### src/rtl/cpu_control_sequencer.sv
// cpu_control_sequencer: multi-cycle fetch/decode/execute control FSM for the simple CPU.
module cpu_control_sequencer #(
  parameter int OPC_MSB = 22,
  parameter int RX_LSB  = 16,
  parameter int RY_LSB  = 12
) (
  input  logic        clk,
  input  logic        resetn,
  input  logic        run,
  input  logic        mem_ready,
  input  logic [22:0] instr,
  input  logic        zflag,
  output logic [4:0]  state,
  output logic        ir_load,
  output logic [3:0]  tribuf,
  output logic [3:0]  r_en,
  output logic        r_we,
  output logic        alu_sub,
  output logic        branch,
  output logic        PC_step,
  output logic        done,
  output logic        halted
);
  typedef enum logic [4:0] {
    IDLE   = 5'b00000,
    LOAD   = 5'b00001,
    MOV    = 5'b00010,
    AR_T1  = 5'b00011,
    AR_T2  = 5'b00100,
    AR_T3  = 5'b00101,
    FETCH  = 5'b01000,
    DECODE = 5'b01010,
    BR     = 5'b01100,
    HALT   = 5'b11111
  } state_t;
  state_t cur, nxt;
  logic [2:0] opc;
  logic [3:0] rx, ry;
  logic taken, retire, unused;
  assign opc = instr[OPC_MSB -: 3];
  assign rx = instr[RX_LSB +: 4];
  assign ry = instr[RY_LSB +: 4];
  assign unused = ^instr;
  assign taken = opc == 3'b100 || (opc == 3'b101 && zflag);
  assign state = cur;
  assign done = retire;
  assign PC_step = retire & ~branch;
  always_ff @(posedge clk or negedge resetn)
    if (!resetn) cur <= IDLE;
    else cur <= nxt;
  always_comb begin
    nxt = cur;
    ir_load = 1'b0;
    tribuf = 4'd0;
    r_en = 4'd0;
    r_we = 1'b0;
    alu_sub = 1'b0;
    branch = 1'b0;
    retire = 1'b0;
    halted = 1'b0;
    case (cur)
      IDLE: nxt = run ? FETCH : IDLE;
      FETCH: begin
        ir_load = mem_ready;
        nxt = mem_ready ? DECODE : FETCH;
      end
      DECODE: begin
        nxt = opc == 3'b000 ? LOAD : opc == 3'b001 ? MOV :
              opc[2:1] == 2'b01 ? AR_T1 : opc[2:1] == 2'b10 ? BR : HALT;
        retire = opc == 3'b110;
      end
      LOAD: begin tribuf = 4'd10; r_en = rx; r_we = 1'b1; retire = 1'b1; end
      MOV: begin tribuf = ry; r_en = rx; r_we = 1'b1; retire = 1'b1; end
      AR_T1: begin tribuf = rx; r_en = 4'd10; r_we = 1'b1; nxt = AR_T2; end
      AR_T2: begin tribuf = ry; r_en = 4'd9; r_we = 1'b1; alu_sub = opc[0]; nxt = AR_T3; end
      AR_T3: begin tribuf = 4'd9; r_en = rx; r_we = 1'b1; retire = 1'b1; end
      BR: begin tribuf = rx; branch = taken; retire = 1'b1; end
      HALT: halted = 1'b1;
      default: nxt = IDLE;
    endcase
    // run is only looked at when an instruction retires (or in IDLE)
    if (retire) nxt = run ? FETCH : IDLE;
  end
endmodule

### config.mk
export PLATFORM = ihp-sg13g2
export DESIGN_NAME = cpu_control_sequencer
export DESIGN_NICKNAME = d
export VERILOG_FILES = /design/src/rtl/cpu_control_sequencer.sv
export SDC_FILE = /design/constraint.sdc
export NUM_CORES = 1
export LEC_CHECK = 0
export BUFFER_PORTS_ARGS = -buffer_cell sg13g2_buf_2
export CAP_MARGIN = 5
export CELL_PAD_IN_SITES_DETAIL_PLACEMENT = 1
export CELL_PAD_IN_SITES_GLOBAL_PLACEMENT = 2
export CORE_MARGIN = 20
export CORE_UTILIZATION = 22
export DETAILED_ROUTE_END_ITERATION = 10
export GPL_TIMING_DRIVEN = 0
export PLACE_DENSITY = 0.87
export SYNTH_ARGS = -nofsm -noshare
export SYNTH_HDL_FRONTEND = slang
export SYNTH_SLANG_ARGS = --single-unit
### constraint.sdc
create_clock -name clk -period 1.15 [get_ports clk]
set_input_delay 0.1725 -clock clk [delete_from_list [all_inputs] [get_ports clk]]
set_output_delay 0.1725 -clock clk [all_outputs]
set_load 0.1 [all_outputs]
Yosys cells after proc, flatten, opt, wreduce, memory -nomap -nowiden
Index checks and enable logic that the tools add are counted.
Widths: inputs -> output; s select.

word-level totals
  register bits = 5
  word-level logic and storage cells = 45

operators by class
  equal/unequal tests = 16
  muxes and demuxes = 16
  bitwise gates (word level) = 2
  reduce and logical (&&, ||, !) cells = 10

operator list
  kind                count
  $pmux 5 s6          1
  $mux 5              5
  $pmux 4 s4          1
  $eq 5x4->1 const B  3
  $pmux 4 s3          1
  $eq 5x2->1 const B  2
  $eq 5x3->1 const B  2
  $reduce_or 5->1     2
  $eq 3x3->1 const B  3
  $eq 5x1->1 const B  1
  $eq 5x5->1 const B  1
  $logic_not 5->1     1
  $mux 1              5
  $mux 4              1
  $reduce_or 2->1     2
  $reduce_or 4->1     1
  $eq 3x1->1 const B  1
  $logic_not 3->1     1
  $reduce_or 3->1     1
  $eq 2x1->1 const B  1
  $eq 2x2->1 const B  1
  $mux 2              1
  $ne 2x1->1 const B  1
  $pmux 1 s2          1
  4 further kinds     4

Logic depth before layout (Yosys ltp)
Gate-level depths: netlist of run 1.

  word-level depth = 7
  mapped depth = 6
  mapped depth without buffers = 6

Worst setup path after synthesis of run 1
No wires, ideal clock.

  path kind = reg-to-output
  start point = reg cur[1] (netlist: state[1])
  end point = out PC_step
  data arrival time = 3.038 ns
  path slack = -2.060 ns
  stages on the path, launching flop included = 6
  cell sequence = dfrbpq_1 buf_8 nor2_1 nand3_1 nor4_1 nor2_1

between the ends
  longest elaborated chain between the ends = 4

RTL lines
  element                 RTL line  text
  start, declared         36        state_t cur, nxt;
  start signal, assigned  50        else cur <= nxt;
  $eq 5x4->1              61        case (cur)
  $mux 1                  61
  via branch              19        output logic branch,
  $not 1->1               47        assign PC_step = retire & ~branch;
  $and 1x1->1             47
  end, declared           20        output logic PC_step,

The timed path passes the listed nets, and every way through them passes these cells.

Final worst setup path of run 1
  start point = reg cur[2] (netlist: state[2])
  end point = out PC_step

between the ends
  longest elaborated chain between the ends = 4

RTL lines
  element                                                     RTL line
  $eq 5x4->1, or another cell as far along                    61
  $reduce_or 4->1 (no line) / $mux 1 (equally long branches)  -
  $pmux 1 s2 / $not 1->1 (equally long branches)              61, 47
  $and 1x1->1 (*)                                             47

Mark *: on every way between the ends. The rest lies on a longest branch, timed or not.

==> impl_results.md, run 1 <==
* Critical path cell sequence: buf_8, buf_2, nand3b_1, nor3_2, a221oi_1, buf_2, nor2_2, buf_8
* Total buffers and inverters traversed by the critical path at 4
* Placed standard-cell area at 0.00157 mm²
* Cell accounting for the most synthesized area: sg13g2_dfrbpq_1
* Fraction of Metal4 tracks used by global routing at 0%
* Leakage power summed over all cells at 138 nW
* Final setup violating endpoints at 15
* Number of antenna violations at the first check in global routing at 0
* FF+latch count, synth at 5
* Maximum root-to-sink buffer count at 2
* Max Freq at 752 MHz
* Number of design rule violations left after detail routing at 0
* Number of I/O port buffers at 35
* Clock Skews at 3.52 ps
* Number of CTS-inserted buffers at 3
* Total number of clock tree sinks at 5
* Insertion delay of the later-clocked pin in the worst-skew pair at 160 ps
* Fin worst setup slack at -181 ps
* Top library cells by usage in the layout, fill and taps aside: sg13g2_buf_2, sg13g2_buf_1, sg13g2_buf_8
* Number of failing hold endpoints at the final stage at 0
* Sum of overflow across all layers after global routing at 0
* Start-to-end type of the worst setup path: register to output port
* CTS H-tree depth at 1
* Via count of the routed design at 1066
* Most common library cell in the layout ignoring fill and taps: sg13g2_buf_2
* WL/cell at 31.2 µm
* Final Max Tran Viols at 0
* Cell area after technology mapping at 0.00109 mm²
* Length of routed Metal4 wiring at 229 µm
* Share of the yosys chip area belonging to registers at 22.4%
* Cells after Synth at 98
* Antenna cells at 0
* Initial core utilization at 24.3%
* Global routing usage summed across all routing layers at 5.84%
* Setup repair after global routing missed its margin: true
* Metal2 wire length at 3.31 mm
* Final instance count without filler cells at 180
* Overall die width at 111 µm
* Simple logic cell fraction of the synthesized area at 38.3%
* Violations in the final reports: setup timing
* Ranking of synthesized cells by area: sg13g2_dfrbpq_1, sg13g2_a21oi_1, sg13g2_nor2_1, sg13g2_nand2_1, sg13g2_o21ai_1
* Final Net Count at 209
* Detailed-router iteration count before antenna repair at 4
* Synthesized-area fraction occupied by ao, oa, aoi and oai cells at 23.9%
* Delay of the slowest cell on the worst path at 190 ps
* Wire length on Metal3 at 2.08 mm
* # Max-Cap Violations at 0
* Arr. time, crit path at 1160 ps
* Slew at the pin closest to its max-slew limit at 253 ps
* Capturing element type of the critical path: output port
* Clock tree from TritonCTS: done
* Maximum fanout along the worst path at 5
* Y dimension of the die at 111 µm
* Syn_nets at 126
* Via count of the first global-routing pass at 1092
* Antenna violation net count after detailed routing at 0
* Crit path time final at 1330 ps
* Main combinational cell family by area after synthesis: simple AND/OR/NAND/NOR gates
* Core area at 0.00450 mm²
* Number of synthesis warnings at 1
* Placer Congestion at 0.529
* Share of post-route cells with drive strength above 1 at 53.3%
* Hold buffers post-CTS at 0
* Tap Count at 0
* Multiplexer share of the synthesized area at 1.66%
* Power per standard cell area at 1370 mW/mm²
* Violation count after the first detailed-route iteration at 73
* Routed via count divided by cell count at 5.92
* Cell variety after synth at 26
* Syn Area/Cell at 11.2 µm²
* Total wirelength of the detailed-routed design at 5.62 mm
* Number of placement rows at 17
* Number of max-fanout violations in the final report at 0
* Clock slew at reported path FFs at 30 ps
* Category of the worst setup path launch point: register
* Critical path data required time at 980 ps
* Run status: complete, but fails checks
* Post-Layout Inst Area at 0.00244 mm²
* Pre-CTS setup slack at -377 ps
* Die area at 0.0122 mm²
* CP top delay family: buffers and inverters
* Worst hold-check path type: input port to register
* Primary FF master, synth: sg13g2_dfrbpq_1
* Worst-case vdd ir drop at 11800 µV
* Ports placed on the boundary at 48
* DPL Wire Length at 3.13 mm
* Utilization after layout at 54.1%
* Max stage delay cell, worst path: sg13g2_dfrbpq_2
* Maximum number of pins on one net before global-route repair at 9
* Root Buffer: sg13g2_buf_4
* Grt Metal2 use at 17.6%
* Area share of the largest cell type after synthesis at 22.4%
* Count of placed standard cells including taps at 137
* Wire length of the first global-routing pass at 8.00 mm
* GR Metal3 Demand/Resource at 7.18%
* Post-synthesis to final-layout area growth at 123%
* Number of flip-flops under the largest register name at 5
* Max-slew headroom at the worst pin at 89.9%
* Global-route layer with the greatest usage: Metal2
* Final worst hold slack at 198 ps
* Crit share post-route at 116%
* XOR/XNOR Fraction of Synth Area at 0%
tightest hold or removal path, cell delays in order:
cell and delay (ps):
sg13g2_buf_2 60, sg13g2_inv_1 30, sg13g2_o21ai_1 60
kinds of logic (layout without fill, tap and decap cells):
| kind of cell | count (synthesis) | after routing |
|---|---|---|
| muxes | 1 | 1 |
| DFF | 5 | 5 |
| AOI/OAI and AO/OA | 26 | 26 |
| and+or+nand+nor | 48 | 48 |
| buffers and inverters | 18 | 100 |
through the flow:
step / setup TNS [ps] / total power, W
2_1_floorplan: -2710 / 0.00180
3_3_place_gp: -730 / 0.00212
3_5_place_dp: -3340 / 0.00217
4_1_cts: -762 / 0.00313
5_1_grt: -2750 / 0.00349
6_report: -1490 / 0.00334
area by class of cell:
| class | instances | area [µm²] |
|---|---|---|
| Buffer | 3 | 70.8 |
| Clock buffer | 3 | 43.5 |
| Clock inverter | 1 | 5.44 |
| Fill cell | 327 | 2060 |
| Inverter | 13 | 103 |
| Multi-Input combinational cell | 75 | 816 |
| Sequential cell | 5 | 254 |
| Timing Repair Buffer | 80 | 1140 |
timing repair:
action	CTS	global route
gates resized for setup	57	16
pin swaps	22	17
endpoints found under the setup margin	18	19
setup buffers	39	8
worst paths after layout:
check | startpoint | to | slack, ps | cells after the start
min reg2reg | state[4] | state[3] | 490 | 3
max in group asynchronous | resetn | state[2] | 900 | 1
min in group asynchronous | resetn | state[1] | 230 | 1
max reg2reg | state[3] | state[2] | -60 | 11
max | state[2] | PC_step | -180 | 8
min | run | state[3] | 200 | 3
synth_stat cells (2+ instances only):
| cell | number |
|---|---|
| sg13g2_nor3_1 | 5 |
| sg13g2_a221oi_1 | 3 |
| sg13g2_a22oi_1 | 3 |
| sg13g2_nand2b_1 | 4 |
| sg13g2_nand2_1 | 10 |
| sg13g2_nor2_1 | 13 |
| sg13g2_and3_1 | 2 |
| sg13g2_nand3_1 | 5 |
| sg13g2_or2_1 | 2 |
| sg13g2_inv_1 | 12 |
| sg13g2_nor4_1 | 2 |
| sg13g2_buf_8 | 2 |
| sg13g2_dfrbpq_1 | 5 |
| sg13g2_o21ai_1 | 8 |
| sg13g2_a21oi_1 | 11 |
power breakdown:
part           internal, W  switching [W]  total, W
Combinational      0.00120        0.00159   0.00280
Clock            0.0000977      0.0000533  0.000151
Sequential        0.000331      0.0000601  0.000391
metal layers:
layer / vias to the layer above / part of all wire, %
Metal1: 504 / -
Metal2: 514 / 59
Metal3: 48 / 37
Metal4: 0 / 4.1
Metal5: - / 0
Power figures use the tool's default switching activity.
==> run 2: changes to the inputs <==
- SKIP_CTS_REPAIR_TIMING: not set -> 1
==> run 2 against run 1 <==
  * The flow still finishes with violations (setup timing)
  * Worst setup slack got worse by 95 ps
  * Register-to-register slack about the same
  * Flip-flop and latch count unchanged
  * Utilization decreased by 4.9 points
  * Routed wire length decreased by 12%
  * Clock-buffer cell count unchanged
  * Sequential share of layout area increased by 1.0 points
  * Global-route usage decreased by 1.7 points
  * Largest cell class unchanged
==> impl_results.md, run 2 (synthesis gave the netlist of run 1 again) <==
* Run status: complete, but fails checks
* Violations in the final reports: setup timing
* Maximum root-to-sink buffer count at 2 (unchanged)
* Final setup violating endpoints at 14 (-1)
* Utilization after layout at 49.3% (-4.9 points)
* Fin worst setup slack at -276 ps (-95.2 ps)
* Origin of the worst setup path: state[0]
* Start-to-end type of the worst setup path: register to output port
* Metal2 wire length at 2.98 mm (-9.9%)
* Critical Path Sink: done
* R2r startpoint: state[0]
* Final instance count without filler cells at 167 (-7.2%)
* # Max-Cap Violations at 0 (unchanged)
* Leakage power summed over all cells at 148 nW (+7.5%)
* Crit share post-route at 124% (+8.3 points)
* PnR Total Power at 0.00302 W (-9.7%)
* Final Max Tran Viols at 0 (unchanged)
* Wire length on Metal3 at 1.77 mm (-15%)
* Maximum fanout along the worst path at 8 (+3)
* Worst-case vdd ir drop at 13300 µV (+13%)
* Number of failing hold endpoints at the final stage at 0 (unchanged)
* Power per standard cell area at 1360 mW/mm² (-0.76%)
* Violation count after the first detailed-route iteration at 52 (-29%)
* GR Metal3 Demand/Resource at 5.30% (-1.9 points)
* Max Freq at 701 MHz (-6.7%)
* Share of post-route cells with drive strength above 1 at 53.3% (about the same)
* Clock slew at reported path FFs at 30 ps (about the same)
* Placer Congestion at 0.529 (unchanged)
* Number of placement rows at 17 (unchanged)
* Via count of the routed design at 978 (-8.3%)
* Global-route layer with the greatest usage: Metal2
* Clock Skews at 1.23 ps (-2.29 ps)
* Root Buffer: sg13g2_buf_4
* Final Net Count at 196 (-6.2%)
* Insertion delay of the later-clocked pin in the worst-skew pair at 160 ps (about the same)
* Number of I/O port buffers at 35 (unchanged)
* Initial core utilization at 24.3% (unchanged)
* Critical path data required time at 980 ps (about the same)
* Fraction of Metal4 tracks used by global routing at 0% (unchanged)
* Number of CTS-inserted buffers at 3 (unchanged)
* Length of routed Metal4 wiring at 175 µm (-24%)
* Antenna cells at 0 (unchanged)
* Ports placed on the boundary at 48 (unchanged)
* Sum of overflow across all layers after global routing at 0 (unchanged)
* WL/cell at 29.5 µm (-5.6%)
* Post-synthesis to final-layout area growth at 103%
* Detailed-router iteration count before antenna repair at 4 (unchanged)
* Number of max-fanout violations in the final report at 0 (unchanged)
* Clock tree from TritonCTS: done
* Capturing element type of the critical path: output port
* Count of placed standard cells including taps at 137 (unchanged)
* Number of design rule violations left after detail routing at 0 (unchanged)
* Wire length of the first global-routing pass at 5.72 mm (-28%)
* Worst hold-check path type: input port to register
* Core area at 0.00450 mm² (unchanged)
* Category of the worst setup path launch point: register
* CTS H-tree depth at 1 (unchanged)
* Maximum number of pins on one net before global-route repair at 9 (unchanged)
* Number of antenna violations at the first check in global routing at 0 (unchanged)
* Reg-to-reg setup timing slack at -70 ps (about the same)
* Die area at 0.0122 mm² (unchanged)
* Arr. time, crit path at 1250 ps (+90 ps)
* Pre-CTS setup slack at -377 ps (unchanged)
* Global routing usage summed across all routing layers at 4.14% (-1.7 points)
* Slew at the pin closest to its max-slew limit at 258 ps (+5.93 ps)
* Grt Metal2 use at 12.2% (-5.4 points)
* Top library cells by usage in the layout, fill and taps aside: sg13g2_buf_2, sg13g2_buf_1, sg13g2_buf_8, sg13g2_o21ai_1, sg13g2_inv_1
* Setup repair after global routing missed its margin: true
* Routed via count divided by cell count at 5.86 (-1.1%)
* Number of flip-flops under the largest register name at 5 (unchanged)
* Tap Count at 0 (unchanged)
* Max-slew headroom at the worst pin at 89.7% (-0.24 points)
* Y dimension of the die at 111 µm (unchanged)
* Final worst hold slack at 198 ps (-0.403 ps)
* Worst Reg2Reg Path Length in Cells at 7 (-4)
* Via count of the first global-routing pass at 852 (-22%)
* Capturing point of the worst reg2reg path: state[0]
* Total wirelength of the detailed-routed design at 4.93 mm (-12%)
* Antenna violation net count after detailed routing at 0 (unchanged)
* Overall die width at 111 µm (unchanged)
* Crit path time final at 1430 ps (+95.2 ps)
* DPL Wire Length at 3.13 mm (unchanged)
* Total number of clock tree sinks at 5 (unchanged)
* Most common library cell in the layout ignoring fill and taps: sg13g2_buf_2
[run 2: changes by cell type in the layout (fill, tap and decap cells not counted), sizes merged]
cell	delta
buf	-13
[run 2: worst min path at each step]
stage,cells past startpoint,from,endpoint,slack [ps]
floorplan,0,resetn,state[0],270
global placement,3,run,state[3],360
detailed placement,3,run,state[3],370
CTS,3,run,state[3],200
global route,3,run,state[3],210
finish,3,run,state[3],200
[run 2: through the flow]
step / area [µm²] / setup TNS, ps
floorplan: 1220 / -2710
global placement: 1540 / -730
detailed placement: 1570 / -3340
CTS: 1620 / -5880
global route: 2220 / -2830
finish: 2220 / -1990
[run 2: cell type report]
cell class	count	area, µm²
timing repair buffer	66	924
clock buffer	3	43.5
inverter	13	103
sequential	5	254
buffer	4	79.8
multi-input combinational	75	809
clock inverter	1	5.44
fill	336	2280
[run 2: layer usage]
metal / vias to the layer above / share of wire, %
Metal1: 482 / -
Metal2: 472 / 61
Metal3: 24 / 36
Metal4: 0 / 3.6
Metal5: - / 0
[run 2: critical path: stages (launching register included)]
cell and delay (ps):
sg13g2_dfrbpq_2 230, sg13g2_buf_2 110, sg13g2_buf_4 120, sg13g2_o21ai_1 110, sg13g2_a221oi_1 230, sg13g2_buf_2 150, sg13g2_inv_4 40, sg13g2_buf_8 100
[run 2: power breakdown]
| part | internal [W] | total, W | switching, W |
|---|---|---|---|
| combinational | 0.000987 | 0.00249 | 0.00150 |
| sequential | 0.000330 | 0.000376 | 0.0000460 |
| clock | 0.0000976 | 0.000150 | 0.0000526 |
| total | 0.00141 | 0.00302 | 0.00160 |
==> run 3: changes to the inputs <==
- CORE_UTILIZATION: 22 -> 23
- CTS_BUF_LIST: not set -> sg13g2_buf_8
- PLACE_DENSITY: 0.87 -> 0.9
==> run 3 against run 2 <==
  * The run still ends with setup timing unresolved
  * Hold slack gained 62 ps
  * Fmax grew 7.7%
  * Final cell count shrank 6.0%
==> impl_results.md, run 3 (synthesis gave the netlist of run 1 again) <==
* Total number of clock tree sinks at 5 (unchanged)
* Origin of the worst setup path: state[0]
* Insertion delay of the later-clocked pin in the worst-skew pair at 120 ps (-40 ps)
* Global routing usage summed across all routing layers at 4.20% (+0.057 points)
* Number of design rule violations left after detail routing at 0 (unchanged)
* Sw Pwr at 0.00159 W (-0.64%)
* Violations in the final reports: setup timing
* Number of antenna violations at the first check in global routing at 0 (unchanged)
* Maximum root-to-sink buffer count at 2 (unchanged)
* Final Max Tran Viols at 0 (unchanged)
* Routed via count divided by cell count at 5.75 (-1.8%)
* Length of routed Metal4 wiring at 159 µm (-9.1%)
* Category of the worst setup path launch point: register
* Critical hold path startpoint: run
* Antenna violation net count after detailed routing at 0 (unchanged)
* Core area at 0.00441 mm² (-2.1%)
* Power per standard cell area at 1420 mW/mm² (+4.3%)
* Sequential power share at 11.9% (-0.6 points)
* Number of failing hold endpoints at the final stage at 0 (unchanged)
* Overall die width at 109 µm (-1.4%)
* Final setup violating endpoints at 10 (-4)
* DPL Wire Length at 3.02 mm (-3.5%)
* Start-to-end type of the worst setup path: register to output port
* Max Freq at 755 MHz (+7.7%)
* CTS H-tree depth at 1 (unchanged)
* Capturing element type of the critical path: output port
* Cell Int Power at 0.00155 W (+9.5%)
* Maximum fanout along the worst path at 4 (-4)
* Most common library cell in the layout ignoring fill and taps: sg13g2_buf_2
* Final Net Count at 186 (-5.1%)
* Fill cell instance count of the final layout at 313 (-6.8%)
* Delay of the slowest cell on the worst path at 200 ps (-30 ps)
* Detailed-router iteration count before antenna repair at 4 (unchanged)
* Y dimension of the die at 109 µm (-1.4%)
* # Max-Cap Violations at 0 (unchanged)
* Total wirelength of the detailed-routed design at 4.51 mm (-8.5%)
* Ports placed on the boundary at 48 (unchanged)
* Critical path data required time at 980 ps (about the same)
* Placed standard-cell area at 0.00157 mm² (unchanged)
* Antenna cells at 0 (unchanged)
* Clock power share at 8.2% (+3.2 points)
* Gate power share at 79.9% (-2.6 points)
* Number of placement rows at 17 (unchanged)
* Top library cells by usage in the layout, fill and taps aside: sg13g2_buf_2, sg13g2_buf_8, sg13g2_buf_1, sg13g2_o21ai_1, sg13g2_inv_1
* Setup repair after global routing missed its margin: true
* Post-Layout Inst Area at 0.00222 mm² (-0.16%)
* Worst hold-check path type: input port to register
* Wire length on Metal3 at 1.45 mm (-18%)
* Worst-case vdd ir drop at 5160 µV (-61%)
* Arr. time, crit path at 1150 ps (-100 ps)
* Switching power share of the total at 50.6% (-2.4 points)
* Fin worst setup slack at -174 ps (+102 ps)
* Sum of overflow across all layers after global routing at 0 (unchanged)
* Number of flip-flops under the largest register name at 5 (unchanged)
* Crit path time final at 1320 ps (-102 ps)
* Number of max-fanout violations in the final report at 0 (unchanged)
* Clock slew at reported path FFs at 20 ps (about the same)
* Via count of the routed design at 903 (-7.7%)
* WL/cell at 28.7 µm (-2.7%)
* Post-synthesis to final-layout area growth at 102%
* Share of post-route cells with drive strength above 1 at 52.9% (-0.43 points)
* Maximum number of pins on one net before global-route repair at 9 (unchanged)
* Die area at 0.0119 mm² (-2.8%)
* Final worst hold slack at 260 ps (+62.2 ps)
* Critical path cell sequence: buf_8, nor2_2, nand3_1, buf_1, a21oi_2, a221oi_1, inv_4, buf_16
* Utilization after layout at 50.2% (+0.95 points)
* Metal2 wire length at 2.90 mm (-2.8%)
* Initial core utilization at 24.8% (+0.51 points)
* Pre-CTS setup slack at -351 ps (+25.4 ps)
* Setup TNS at -1120 ps (+864 ps)
* Placer Congestion at 0.499 (-5.8%)
* Number of I/O port buffers at 35 (unchanged)
* Root Buffer: sg13g2_buf_8
* Clock tree from TritonCTS: done
* Wire length of the first global-routing pass at 5.64 mm (-1.4%)
* Tap Count at 0 (unchanged)
* Clock Skews at 0.731 ps (-0.501 ps)
* Number of CTS-inserted buffers at 3 (unchanged)
* Violation count after the first detailed-route iteration at 71 (+37%)
* R2r startpoint: state[1]
* Via count of the first global-routing pass at 825 (-3.2%)
* Crit share post-route at 115% (-8.8 points)
* Slew at the pin closest to its max-slew limit at 229 ps (-29.7 ps)
* Max stage delay cell, worst path: sg13g2_dfrbpq_2
* Max-slew headroom at the worst pin at 90.9% (+1.2 points)
* Leakage power summed over all cells at 147 nW (-0.97%)
* Run status: complete, but fails checks
[run 3: changes by cell type in the layout (fill, tap and decap cells not counted), moves of 2 or more]
cell            previous run  this run
sg13g2_buf_1              19        12
sg13g2_buf_16              4         7
sg13g2_buf_2              28        23
sg13g2_nand2_1             5         7
sg13g2_nand2_2             5         3
[run 3: power by group through the flow]
stage	combinational [W]	sequential, W	clock, W
6_report	0.00251	0.000374	0.000257
5_1_grt	0.00262	0.000381	0.000266
4_1_cts	0.00179	0.000371	0.000254
3_5_place_dp	0.00179	0.000371	0
3_3_place_gp	0.00175	0.000370	0
2_1_floorplan	0.00123	0.000561	0
[run 3: layout make-up]
cell class | count | area (µm²) | share of cell area, %
Inverter | 13 | 99.8 | 4.50
Sequential cell | 5 | 254 | 11.5
Buffer | 3 | 70.8 | 3.19
Clock inverter | 1 | 5.44 | 0.246
Multi-Input combinational cell | 75 | 793 | 35.8
Clock buffer | 3 | 70.8 | 3.19
Timing Repair Buffer | 57 | 922 | 41.6
[run 3: final timing paths]
kind / endpoint / depth (start not counted) / slack, ps
max: tribuf[1] / 8 / -170
max reg2reg: state[2] / 8 / -40
min: state[3] / 3 / 260
max in group asynchronous: state[2] / 1 / 860
min reg2reg: state[2] / 2 / 430
min in group asynchronous: state[1] / 1 / 270
[run 3: worst max-delay path, delay by kind of cell, from the launching register on]
kind	cells	cell delay [ps]
buffers and inverters	4	350
AO/OA/AOI/OAI	2	250
AND/OR/NAND/NOR	2	230
flip-flops	1	200
[run 3: stage by stage]
step,power [W],cells
2_1_floorplan,0.00180,98
3_3_place_gp,0.00212,133
3_5_place_dp,0.00216,137
4_1_cts,0.00242,141
5_1_grt,0.00327,157
6_report,0.00314,157
[run 3: layer usage]
metal	global-route usage, %	part of all wire, %	vias to the layer above
Metal1	-	-	455
Metal2	13.3	64	419
Metal3	4.70	32	29
Metal4	0	3.5	0
Metal5	0	0	-
